<file path="config.mk">
export PLATFORM = ihp-sg13g2
export DESIGN_NAME = pc_redirect_ctrl
export DESIGN_NICKNAME = d
export VERILOG_FILES = /design/src/rtl/pc_redirect_ctrl_pkg.sv /design/src/rtl/pc_redirect_ctrl_sat.sv /design/src/rtl/pc_redirect_ctrl.sv
export SDC_FILE = /design/constraint.sdc
export NUM_CORES = 1
export LEC_CHECK = 0
export ABC_AREA = 1
export BUFFER_PORTS_ARGS = -buffer_cell sg13g2_buf_2
export CORE_MARGIN = 35
export CORE_UTILIZATION = 35
export CTS_CLUSTER_DIAMETER = 40
export DETAILED_ROUTE_END_ITERATION = 8
export GPL_TIMING_DRIVEN = 1
export PLACE_DENSITY = 0.56
export SETUP_SLACK_MARGIN = 0.3
export SLEW_MARGIN = 20
export SYNTH_ARGS = -nofsm -noshare
export SYNTH_HDL_FRONTEND = slang
export SYNTH_SLANG_ARGS = --single-unit
</file>
<file path="constraint.sdc">
create_clock -name clock -period 4.65 [get_ports clock]
set_input_delay 0.6975 -clock clock [delete_from_list [all_inputs] [get_ports clock]]
set_output_delay 0.6975 -clock clock [all_outputs]
set_load 0.01 [all_outputs]
</file>
<file path="src/rtl/pc_redirect_ctrl_pkg.sv">
// Processor-wide definitions shared by the fetch redirect logic:
// redirect FSM state encodings, reset PC default and the nop word.
package pc_redirect_ctrl_pkg;

  typedef enum logic [1:0] {
    ST_RUN    = 2'b00,
    ST_HELD   = 2'b01,
    ST_SHADOW = 2'b10
  } rd_state_e;

  localparam logic [31:0] RESET_PC_DEF = 32'h0000_0000;

  // Word the F/D and D/X latches load when flushed.
  localparam logic [31:0] NOP_INSN = 32'h0000_0000;

endpackage

</file>
<file path="src/rtl/pc_redirect_ctrl_sat.sv">
// sat_counter: W-bit up counter, sync active-high reset, sticks at all-ones.
// Ports: clk_i, rst_i, inc_i (count enable), count_o (current value).
module sat_counter #(
  parameter int W = 16
) (
  input  logic         clk_i,
  input  logic         rst_i,
  input  logic         inc_i,
  output logic [W-1:0] count_o
);

  logic [W-1:0] cnt_q, cnt_d;

  always_comb begin
    cnt_d = cnt_q;
    if (inc_i && (cnt_q != '1)) cnt_d = cnt_q + 1'b1;
  end

  always_ff @(posedge clk_i) begin
    if (rst_i) cnt_q <= '0;
    else       cnt_q <= cnt_d;
  end

  assign count_o = cnt_q;

endmodule

</file>
<file path="src/rtl/pc_redirect_ctrl.sv">
// Fetch PC owner: sequences execute-stage redirects, defers them across
// stalls, flushes F/D and D/X, and masks requests from squashed slots.
// Ports: clock, reset (sync, active-high), stall, branch_taken,
// branch_target -> pc, pc_plus1, fetch_en, flush_fd, flush_dx,
// redirect_count.
module pc_redirect_ctrl
  import pc_redirect_ctrl_pkg::*;
#(
  parameter int                  PC_WIDTH      = 32,
  parameter logic [PC_WIDTH-1:0] RESET_PC      = PC_WIDTH'(RESET_PC_DEF),
  parameter int                  SHADOW_CYCLES = 2,
  parameter int                  CNT_WIDTH     = 16
) (
  input  logic                 clock,
  input  logic                 reset,
  input  logic                 stall,
  input  logic                 branch_taken,
  input  logic [31:0]          branch_target,
  output logic [PC_WIDTH-1:0]  pc,
  output logic [PC_WIDTH-1:0]  pc_plus1,
  output logic                 fetch_en,
  output logic                 flush_fd,
  output logic                 flush_dx,
  output logic [CNT_WIDTH-1:0] redirect_count
);

  localparam int SW =
    (SHADOW_CYCLES < 2) ? 1 : $clog2(SHADOW_CYCLES + 1);
  localparam logic [SW-1:0] SHD_INIT = SW'(SHADOW_CYCLES);

  rd_state_e           state_q, state_d;
  logic [PC_WIDTH-1:0] pc_q, pc_d;
  logic [PC_WIDTH-1:0] pend_q, pend_d;
  logic [SW-1:0]       shd_q, shd_d;
  logic [PC_WIDTH-1:0] tgt;
  logic                commit;
  logic                unused_tgt;

  assign tgt        = branch_target[PC_WIDTH-1:0];
  assign unused_tgt = ^branch_target;
  assign pc_plus1   = pc_q + 1'b1;

  always_comb begin
    state_d = state_q;
    pc_d    = pc_q;
    pend_d  = pend_q;
    shd_d   = shd_q;
    commit  = 1'b0;
    unique case (state_q)
      ST_RUN: begin
        if (branch_taken) begin
          if (stall) begin
            pend_d  = tgt;
            state_d = ST_HELD;
          end else begin
            commit = 1'b1;
            pc_d   = tgt;
          end
        end else if (!stall) begin
          pc_d = pc_plus1;
        end
      end
      ST_HELD: begin
        // execute re-presents the same request; use the captured one
        if (!stall) begin
          commit = 1'b1;
          pc_d   = pend_q;
        end
      end
      ST_SHADOW: begin
        if (!stall) begin
          pc_d = pc_plus1;
          if (shd_q <= SW'(1)) begin
            shd_d   = '0;
            state_d = ST_RUN;
          end else begin
            shd_d = shd_q - 1'b1;
          end
        end
      end
      default: state_d = ST_RUN;
    endcase
    if (commit) begin
      shd_d   = SHD_INIT;
      state_d = (SHADOW_CYCLES == 0) ? ST_RUN : ST_SHADOW;
    end
  end

  always_ff @(posedge clock) begin
    if (reset) begin
      state_q <= ST_RUN;
      pc_q    <= RESET_PC;
      pend_q  <= '0;
      shd_q   <= '0;
    end else begin
      state_q <= state_d;
      pc_q    <= pc_d;
      pend_q  <= pend_d;
      shd_q   <= shd_d;
    end
  end

  sat_counter #(
    .W(CNT_WIDTH)
  ) u_cnt (
    .clk_i  (clock),
    .rst_i  (reset),
    .inc_i  (commit),
    .count_o(redirect_count)
  );

  assign pc       = pc_q;
  assign fetch_en = ~stall & ~reset;
  assign flush_fd = commit & ~reset;
  assign flush_dx = commit & ~reset;

endmodule

</file>
### Word-level counts from Yosys, hierarchy flattened

Cells that the tools add are included.

| word-level totals | value |
|---|---|
| logic and storage cells | 60 |
| bits in registers | 84 |
| output and inout port bits | 83 |
| bits of input ports | 36 |

| operators by class | value |
|---|---|
| equality and inequality tests | 15 |
| mux-type cells | 18 |
| order comparisons | 1 |
| add/subtract/negate cells | 3 |
| bitwise operators | 5 |
| reduce and logical (&&, ||, !) cells | 11 |

Operator list:

| operator | count |
|---|---|
| 32-bit 2-to-1 mux | 4 |
| 32-bit case mux with 3 select lines | 1 |
| 32-bit by 1-bit adder with 32-bit output, second input constant | 1 |
| 2-bit 2-to-1 mux | 9 |
| 16-bit by 1-bit adder with 16-bit output, second input constant | 1 |
| 16-bit != test, second input constant | 1 |
| 3-bit != test, second input constant | 5 |
| 2-bit != test, second input constant | 6 |
| 5-bit AND reduction | 2 |
| 2-bit case mux with 3 select lines | 1 |
| 3-bit AND reduction | 2 |
| 2-bit AND reduction | 2 |
| 1-bit inverter | 3 |
| 3-bit nonzero test | 1 |
| 1-bit AND | 2 |
| 2-bit by 1-bit == test with 1-bit output, second input constant | 1 |
| 2-bit == test, second input constant | 1 |
| 2-bit by 1-bit less-or-equal comparator with 1-bit output, second input constant | 1 |
| 2-bit zero test | 1 |
| 1-bit 2-to-1 mux | 2 |
| 2-bit by 1-bit != test with 1-bit output, second input constant | 1 |
| 1-bit case mux with 2 select lines | 1 |
| 2-bit nonzero test | 1 |
| 2-bit OR reduction | 1 |
| 2 further kinds | 2 |

### Logic depth before layout (Yosys ltp)

Gate-level depths: netlist of run 1.

| depth | value |
|---|---|
| depth in word-level cells | 5 |
| mapped depth | 17 |
| gate-level depth less buffers | 17 |

### Modules after synthesis

A second synthesis of run 1 with hierarchy kept.

| second synthesis, totals | value |
|---|---|
| cell total of the unflattened synthesis | 671 |
| area, all modules | 9317.8 um^2 |

By module, submodules not included:

| module | times used | cells each | seq. area each (um^2) | area each (um^2) |
|---|---|---|---|---|
| pc_redirect_ctrl | 1 | 555 | 3331.2 | 7663.1 |
| sat_counter | 1 | 116 | 783.8 | 1654.7 |

### Worst setup path before layout of run 1

OpenSTA, ideal clock, no wires.

| path | value |
|---|---|
| path type | reg-to-output |
| start | register pc_q[1] (netlist: pc[1]) |
| end | output pc_plus1[30] |
| slack | 1.479 ns |
| buffers on the path | 0 |
| required time | 3.953 ns |
| stages on the path, launching flop included | 15 |
| data arrival time | 2.473 ns |
| cells stage by stage | dfrbpq_1 > nand2_2 > nor3_2 > nand4_1 > nor3_2 > nand4_1 > nor3_2 > nand4_1 > nor3_2 > nand4_1 > nor3_2 > nand3_1 > nor3_2 > nand3_1 > nand2_1 |

| between the ends | value |
|---|---|
| word-level cells in the longest chain between the ends | 1 |

RTL lines:

| element | line | text |
|---|---|---|
| from (decl) | pc_redirect_ctrl.sv:32 | `logic [PC_WIDTH-1:0] pc_q, pc_d;` |
| from (signal assigned) | pc_redirect_ctrl.sv:97 | `pc_q <= pc_d;` |
| 32-bit by 1-bit adder with 32-bit output | pc_redirect_ctrl.sv:41 | `assign pc_plus1 = pc_q + 1'b1;` |
| to (decl) | pc_redirect_ctrl.sv:20 | `output logic [PC_WIDTH-1:0] pc_plus1,` |

No other way between the ends.

### Worst setup path after layout of run 1

Same ends and word-level chain as after synthesis.

==> results of run 1 <==
[path summary, 6_finish.rpt]
path	end	startpoint	slack (ns)
setup / recovery	pc_plus1[30]	pc[1]$_SDFFE_PP0P_	0.67
hold / removal	pend_q[4]$_SDFFE_PP0P_	pend_q[4]$_SDFFE_PP0P_	0.29
setup reg to reg	pc[31]$_SDFFE_PP0P_	pc[1]$_SDFFE_PP0P_	1.48
hold reg to reg	pend_q[4]$_SDFFE_PP0P_	pend_q[4]$_SDFFE_PP0P_	0.29
[flip-flops by register name, indices dropped and copies added (netlist names)]
signal,cells
pc,32
u_cnt.count_o,16
state_q,2
shd_q,2
pend_q,32
[cells by family (layout without fill, tap and decap cells)]
family	count (synthesis)	after routing	synth area share
buffers and inverters	139	301	0.09374
and+or+nand+nor	183	183	0.1659
other	1	84	0.0008046
DFF	84	84	0.4562
xor gates and xnor gates	20	20	0.03218
AOI/OAI and AO/OA	213	213	0.2511
[what timing repair did]
item / in CTS / in global routing
hold buffers: 0 / 0
endpoints found under the setup margin: 0 / 4
setup buffers: 0 / 4
[report_power, final]
| group | total (mW) | internal (mW) | switching (mW) |
|---|---|---|---|
| Sequential | 1.08 | 1.05 | 0.0304 |
| Clock | 0.767 | 0.523 | 0.244 |
| Combinational | 0.295 | 0.107 | 0.187 |
| Total | 2.14 | 1.68 | 0.461 |
[final cells by class]
type | instances | area share
clock inverters | 12 | 0.005621
inverters | 94 | 0.04404
repair buffers | 178 | 0.1304
tie cells | 84 | 0.05247
flip-flops and latches | 84 | 0.3542
multi-input cells | 416 | 0.3488
clock buffers | 17 | 0.06449
[critical path, stage by stage, from the launching register on]
cell	delay (ns)
dfrbpq_1	0.23
nand2_2	0.10
nor3_2	0.17
nand4_1	0.17
buf_4	0.12
nor3_2	0.14
nand4_1	0.17
buf_2	0.12
nor3_2	0.13
nand4_1	0.27
nor3_2	0.19
nand4_1	0.26
nor3_2	0.17
nand3_1	0.25
nor3_2	0.22
nand3_1	0.14
nand2_1	0.06
buf_2	0.09
[synth_stat cells]
cell type	n	area, um2
a221oi_1	51	740.3
dfrbpq_1	84	4115
nor2b_1	8	72.58
o21ai_1	75	680.4
a21oi_1	58	526.2
nand2_2	1	10.89
and2_1	5	45.36
xnor2_1	18	261.3
a22oi_1	28	303.8
nor3_2	6	97.98
buf_1	44	319.3
inv_1	94	511.7
nand2_1	45	326.6
buf_4	1	14.52
nand2b_1	3	27.22
nor4_1	4	43.55
nor2_1	80	580.6
xor2_1	2	29.03
tiehi	1	7.258
nand3_1	10	90.72
nand4_1	6	65.32
nor3_1	15	136.1
a21oi_2	1	14.52
[routing by layer]
layer,track usage,part of all wire,vias to the layer above
Metal5,0,0,-
Metal4,0,0.019,0
Metal3,0.1030,0.47,92
Metal2,0.1409,0.52,2302
Metal1,-,-,2677
[per-stage QoR]
stage               instances    util  hold WS [ns]  worst slack [ns]  cell area, um2
floorplan                 723       -        0.2662             1.479            9624
global placement          852  0.4333        0.2775            0.8466           10770
detailed placement        852  0.4333        0.2788            0.7377           10770
CTS                       881  0.4661        0.2912            0.4089           11580
global route              885  0.4677        0.3054            0.3087           11620
finish                    885  0.4677        0.2884            0.6689           11620
==> results.tsv, run 1 <==
metric	value	unit
wl	24310	um
fin_nets	911	
drt_pass1_iterations	4	
route.metal4.wl	461	um
cp-start-kind	flip-flop	
worstMarginPinSlew	0.4369	ns
final-setup-viol-count	0	
synth-seq-cells	84	
vias_per_cell	5.730	
syn_area	9021	um2
clockBufferDepth	2	
timing.final.crit_share	0.8561	
clk_pin_slew	0.03	ns
gp_congestion	0.5333	
antenna_found_initial	0	
wirelength_metal2	12540	um
failed_checks	max-fanout violations	
final_hold_viol_count	0	
wl_metal3	11320	um
post_drt_wl_per_cell	27.47	um
dieWidth	230.5	um
drc_errors	0	
min_period	3.981	ns
initial_utilization	0.3631	
cts_max_level	4	
drv_fanout	1	
end_kind	output pin	
cp_max_fo	6	
slew_headroom	0.8258	
worst_ep_arrival_time	3.28	ns
ys_warn_count	1	
grt_pass1_vias	5301	
status	finished, violations left	
final_cell_mix	buf_2, inv_1, dfrbpq_1, tiehi, nor2_1	
synth-seq-area-share	0.4562	
ioPinCount	119	
total_power	2.142	mW
io_buffers	118	
diodes	0	
n_fill_cell	1557	
clock_latency	0.31	ns
overflow	0	
die_y	230.5	um
avgSynthCellArea	14.10	um2
rr_worst_depth	18	
fin_skew	0.01273	ns
critical_path_class	flip-flop to output pin	
register_area	4115	um2
cts_resized	0	
core_area	24850	um2
maxCapViolCount	0	
cts_sinks	84	
cts_tree	done	
p_leak	877.3	nW
cts_root_buf	buf_8	
grt_max_degree	17	
rows	41	
pwr_density_cell	184.3	nW/um2
peakVddDrop	2.720	mV
hold_path_class	flip-flop to flip-flop	
fp.dieArea	53150	um2
grt_pass1_wl	36930	um
hpwl	20000	um
slew_violations	0	
cts_buffers	17	
final_layout_size_suffix_gt1_frac	0.1638	
holdPathStages	2	
layout.cells.most_common	buf_2	
drt.antenna.violating_nets	0	
rsz0062_at_grt	no	
synth_cells	640	
multi_input_area	4053	um2
finalSetupTns	0	ns
max_freq	251.2	MHz
area_growth	28.80	%
required	3.95	ns
via_count	5071	
synth_cell_types	23	
drtIter0Drc	252	
gr-usage-all-layers	0.06009	
nWellTaps	0	
Note: power is estimated with default switching activity, not from simulation.
==> run 2: changes to the inputs <==
--- a/config.mk
+++ b/config.mk
@@ -5,11 +5,9 @@
 export SDC_FILE = /design/constraint.sdc
 export NUM_CORES = 1
 export LEC_CHECK = 0
-export ABC_AREA = 1
 export BUFFER_PORTS_ARGS = -buffer_cell sg13g2_buf_2
 export CORE_MARGIN = 35
 export CORE_UTILIZATION = 35
-export CTS_CLUSTER_DIAMETER = 40
 export DETAILED_ROUTE_END_ITERATION = 8
 export GPL_TIMING_DRIVEN = 1
 export PLACE_DENSITY = 0.56
==> results.tsv, run 2 <==
metric	value	unit	change
post_drt_wl_per_cell	29.45	um	+7.2%
grt_pass1_vias	5489		+3.5%
hold_path_class	flip-flop to flip-flop		
layout.cells.most_common	buf_2		
drtIter0Drc	206		-18%
cts_buffers	17		unchanged
status	finished, violations left		
fin_cells	898		+1.5%
peakVddDrop	3.360	mV	+24%
via_count	5363		+5.8%
fin_skew	0.003862	ns	-0.008867 ns
clock_latency	0.30	ns	about the same
final_hold_viol_count	0		unchanged
drv_fanout	1		unchanged
synth_top_area_frac	0.4192		-0.03703
cts_max_level	4		unchanged
antenna_found_initial	0		unchanged
synth_cell_types	34		+48%
final_layout_size_suffix_gt1_frac	0.1615		-0.002372
synth-seq-cells	84		unchanged
fp.dieArea	56400	um2	+6.1%
maxCapViolCount	0		unchanged
gp_congestion	0.5446		+2.1%
failed_checks	max-fanout violations		
worstHoldStart	pend_q[12]$_SDFFE_PP0P_		
hpwl	21440	um	+7.2%
total_power	2.081	mW	-2.8%
rr_worst_depth	6		-12
grt_max_degree	17		unchanged
worst_ep_arrival_time	2.21	ns	-1.07 ns
holdPathStages	2		unchanged
end_kind	output pin		
worstMarginPinSlew	0.5225	ns	+0.08560 ns
regToRegEndpoint	pc[31]$_SDFFE_PP0P_		
syn_area	9818	um2	+8.8%
slew_headroom	0.7916		-0.03414
cts_setup_buffers	0		unchanged
place_ws	2.020	ns	+1.282 ns
final_cell_area	12090	um2	+4.0%
max_freq	344.4	MHz	+37%
synth_compound_area_frac	0.2010		-0.05011
gr-usage-all-layers	0.06267		+0.002583
drt_pass1_iterations	4		unchanged
ioPinCount	119		unchanged
synth_cells	678		+5.9%
r2r_start	pc[1]$_SDFFE_PP0P_		
cts_sinks	84		unchanged
nWellTaps	0		unchanged
min_period	2.904	ns	-1.078 ns
yosysMostFrequentCell	nand2_1		
cts_hold_buf	0		unchanged
vias_per_cell	5.972		+4.2%
timing.final.crit_share	0.6244		-0.2317
avgSynthCellArea	14.48	um2	+2.7%
grt_pass1_wl	39800	um	+7.8%
initial_utilization	0.3616		-0.001478
synthMuxAreaShare	0.001848		+0.001848
hold_end	pend_q[12]$_SDFFE_PP0P_		
critical_path_class	flip-flop to output pin		
rrSetupSlack	2.41	ns	+0.93 ns
cts_tree	done		
slowest_stage	nand4_1		
core_area	27150	um2	+9.3%
pwr_density_cell	172.2	nW/um2	-6.6%
ys_warn_count	1		unchanged
fin_nets	924		+1.4%
overflow	0		unchanged
dpl.cell_count	869		+2.0%
cp-start-kind	flip-flop		
synth_flop_cell	dfrbpq_1		
wl	26440	um	+8.8%
rows	43		+4.9%
synth.top_cells.by_area	dfrbpq_1, nand2_1, a21oi_1		
synth_xor_area_frac	0.06210		+0.02992
synth_comb_area_leader	simple AND/OR/NAND/NOR gates		
cts_root_buf	buf_8		
clk_pin_slew	0.03	ns	about the same
synth-seq-area-share	0.4192		-0.03703
dpl_cell_area	11270	um2	+4.7%
diodes	0		unchanged
crit_chain	nand4_1, nor3_2, and2_1, nand3_1, nor2_1, xor2_1, buf_2		
slew_violations	0		unchanged
area_growth	23.14	%	
drt.antenna.violating_nets	0		unchanged
finalSetupTns	0	ns	unchanged
cts_resized	0		unchanged
final_cell_mix	buf_2, nand2_1, dfrbpq_1, tiehi, a21oi_1		
io_buffers	118		unchanged
synth_top_cell_by_area	dfrbpq_1		
cp_slowest_stage_delay	0.41	ns	+0.14 ns
final-setup-viol-count	0		unchanged
clockBufferDepth	2		unchanged
rsz0062_at_grt	no		
worst_slack	1.746	ns	+1.078 ns
synth_commonest_cells	nand2_1, dfrbpq_1, a21oi_1		
synthSimpleGateAreaFrac	0.2357		+0.06970
required	3.95	ns	about the same
cp_max_fo	8		+2
drc_errors	0		unchanged
dieWidth	237.5	um	+3.0%
die_y	237.5	um	+3.0%
p_leak	988.3	nW	+13%
## run 2: changes by cell type after synthesis, sizes merged, moves of 10 or more
cell / previous run / this run
xnor2: 18 / 30
nor2: 80 / 44
a21oi: 59 / 77
inv: 94 / 29
a221oi: 51 / 31
o21ai: 75 / 50
nand2: 46 / 102
a21o: 0 / 10
buf: 45 / 66
xor2: 2 / 12
and2: 5 / 15
## run 2: per-stage QoR
| stage | utilization | hold WS, ns |
|---|---|---|
| 5_1_grt | 0.4453 | 0.3180 |
| 3_3_place_gp | 0.4153 | 0.2870 |
| 3_5_place_dp | 0.4153 | 0.2928 |
| 2_1_floorplan | - | 0.2782 |
| 4_1_cts | 0.4453 | 0.3011 |
| 6_report | 0.4453 | 0.2981 |
## run 2: kinds of logic after synthesis
kind of cell              after synthesis
xor gates and xnor gates               42
and+or+nand+nor                       265
buffers and inverters                  95
AOI/OAI and AO/OA                     190
DFF                                    84
muxes                                   1
other                                   1
## run 2: how the worst max path moves through the flow
stage / from / to / slack, ns
floorplan: branch_taken / flush_fd / 2.69
global placement: pc[1]$_SDFFE_PP0P_ / pc_plus1[30] / 2.13
detailed placement: pc[1]$_SDFFE_PP0P_ / pc_plus1[30] / 2.02
CTS: pc[1]$_SDFFE_PP0P_ / pc_plus1[30] / 1.69
global route: pc[1]$_SDFFE_PP0P_ / pc_plus1[30] / 1.48
finish: pc[1]$_SDFFE_PP0P_ / pc_plus1[30] / 1.75
## run 2: layer usage
layer / routed length (um) / share of wire / vias to the layer above / GRT usage
Metal1: - / - / 2776 / -
Metal2: 13560 / 0.51 / 2477 / 0.1517
Metal3: 12300 / 0.47 / 110 / 0.1033
Metal4: 581 / 0.022 / 0 / 0.0005434
Metal5: 0 / 0 / - / 0
## run 2: cell type report
type | instances | area [um2]
inverter | 29 | 157.9
sequential | 84 | 4115
timing repair buffer | 174 | 1477
clock buffer | 17 | 749.3
tie | 84 | 609.6
multi-input combinational | 498 | 4915
clock inverter | 12 | 65.32
fill | 1730 | 15060
## run 2: critical path: cells and delay by family (launching register included)
kind	cells	cell delay (ns)
DFF	1	0.27
buffers and inverters	1	0.11
and+or+nand+nor	5	1.40
xor gates and xnor gates	1	0.13
## run 2: where the power goes
part	total, mW	internal (mW)	switching, mW
logic	0.250	0.0980	0.152
clock network	0.766	0.522	0.243
registers	1.06	1.03	0.0325
==> run 3: changes to the inputs <==
==> constraint.sdc (replaced) <==
create_clock -name clock -period 2.8 [get_ports clock]
set_input_delay 0.42 -clock clock [delete_from_list [all_inputs] [get_ports clock]]
set_output_delay 0.42 -clock clock [all_outputs]
set_load 0.01 [all_outputs]
==> results.tsv, run 3 (synthesized netlist as in run 2, its figures left out) <==
metric	value	unit	change
status	finished, violations left		
failed_checks	max-fanout violations		
critical_path_class	flip-flop to output pin		
timing.final.crit_share	0.8046		
worst_ep_arrival_time	1.83	ns	-0.38 ns
final_hold_viol_count	0		unchanged
cts_sinks	84		unchanged
p_leak	987.6	nW	about the same
rr_worst_depth	7		+1
hold_path_class	flip-flop to flip-flop		
area_growth	23.51	%	
drt.antenna.violating_nets	0		unchanged
cp-start-kind	flip-flop		
drc_errors	0		unchanged
r2r_start	pc[1]$_SDFFE_PP0P_		
wl	26400	um	-0.16%
initial_utilization	0.3616		unchanged
layout.cells.most_common	buf_2		
peakVddDrop	8.631	mV	+160%
route.metal4.wl	535	um	-7.9%
post_drt_wl_per_cell	29.24	um	-0.71%
nWellTaps	0		unchanged
rows	43		unchanged
final_cell_mix	buf_2, nand2_1, dfrbpq_1, tiehi, a21oi_1		
finalSetupTns	0	ns	unchanged
cts_tree	done		
drtIter0Drc	258		+25%
clock_latency	0.31	ns	about the same
final-setup-viol-count	0		unchanged
wl_metal3	12220	um	-0.64%
gr-usage-all-layers	0.06210		-0.0005675
vias_per_cell	5.944		-0.48%
min_period	2.253	ns	
holdPathStages	2		unchanged
cts_root_buf	buf_8		
fin_nets	929		+0.54%
final_layout_size_suffix_gt1_frac	0.1606		-0.0008941
diodes	0		unchanged
maxCapViolCount	0		unchanged
core_area	27150	um2	unchanged
wirelength_metal2	13620	um	+0.43%
finalHoldWorstSlack	0.2979	ns	-0.0001790 ns
fin_util	0.4466		+0.001336
via_count	5367		+0.075%
regToRegEndpoint	pc[31]$_SDFFE_PP0P_		
clk_pin_slew	0.03	ns	about the same
hold_end	pend_q[12]$_SDFFE_PP0P_		
max_freq	443.9	MHz	
grt_max_degree	17		unchanged
fp.dieArea	56400	um2	unchanged
cts_max_level	4		unchanged
die_y	237.5	um	unchanged
clockBufferDepth	2		unchanged
rsz0062_at_grt	no		
gp_congestion	0.5481		+0.64%
drv_fanout	1		unchanged
worstHoldStart	pend_q[12]$_SDFFE_PP0P_		
n_fill_cell	1704		-1.5%
grt_pass1_wl	38980	um	-2.1%
pwr_density_cell	286.2	nW/um2	+66%
total_power	3.471	mW	+67%
rrSetupSlack	0.74	ns	-1.67 ns
ioPinCount	119		unchanged
io_buffers	118		unchanged
required	2.38	ns	-1.57 ns
drt_pass1_iterations	4		unchanged
cts_buffers	17		unchanged
end_kind	output pin		
grt_pass1_vias	5353		-2.5%
slew_violations	0		unchanged
slew_headroom	0.7881		-0.003494
cts_resized	0		unchanged
antenna_found_initial	0		unchanged
overflow	0		unchanged
cp_max_fo	8		unchanged
worstMarginPinSlew	0.5312	ns	+0.008761 ns
fin_skew	0.004169	ns	+0.0003069 ns
hpwl	21150	um	-1.4%
dieWidth	237.5	um	unchanged
run 3: how the worst max path moves through the flow:
| stage | startpoint | endpoint | slack (ns) | cells past startpoint |
|---|---|---|---|---|
| 3_5_place_dp | pc[1]$_SDFFE_PP0P_ | pc_plus1[30] | 0.67 | 8 |
| 4_1_cts | pc[1]$_SDFFE_PP0P_ | pc_plus1[28] | 0.33 | 8 |
| 5_1_grt | pc[1]$_SDFFE_PP0P_ | pc_plus1[28] | 0.39 | 8 |
| 3_3_place_gp | pc[1]$_SDFFE_PP0P_ | pc_plus1[30] | 0.73 | 8 |
| 6_report | pc[1]$_SDFFE_PP0P_ | pc_plus1[30] | 0.55 | 8 |
| 2_1_floorplan | pc[12]$_SDFFE_PP0P_ | pc_plus1[28] | 1.16 | 9 |
run 3: routing by layer:
metal	track usage	part of all wire	up-vias
Metal4	0	0.020	2
Metal5	0	0.00098	-
Metal1	-	-	2776
Metal3	0.1023	0.46	111
Metal2	0.1510	0.52	2478
run 3: report_power, final:
part           switching (mW)  internal (mW)  total (mW)
Clock                   0.416          0.869        1.29
Sequential             0.0533           1.71        1.77
Combinational           0.254          0.164       0.418
Total                   0.723           2.75        3.47
run 3: repair_timing:
| item | 4_1_cts | 5_1_grt |
|---|---|---|
| hold buffers | 0 | 0 |
| setup endpoints to repair | 0 | 7 |
| setup buffers | 0 | 1 |
run 3: through the flow:
stage	worst slack, ns	std cells	area (um2)
floorplan	1.161	761	10420
global placement	0.7344	873	11300
detailed placement	0.6676	873	11300
CTS	0.3304	902	12120
global route	0.3940	903	12130
finish	0.5472	903	12130
run 3: layout make-up:
type,instances,area [um2],area share
Tie cell,84,609.6,0.05028
Sequential cell,84,4115,0.3394
Clock inverter,12,65.32,0.005387
Timing Repair Buffer,179,1513,0.1248
Inverter,29,157.9,0.01302
Clock buffer,17,749.3,0.06180
Multi-Input combinational cell,498,4915,0.4054
run 3: critical path, cell delays in order (launching register included):
cell      delay (ns)
dfrbpq_1        0.26
nand4_1         0.12
buf_1           0.17
nor3_2          0.15
and2_1          0.20
nand3_1         0.27
nor2_1          0.12
xor2_1          0.12
buf_2           0.11
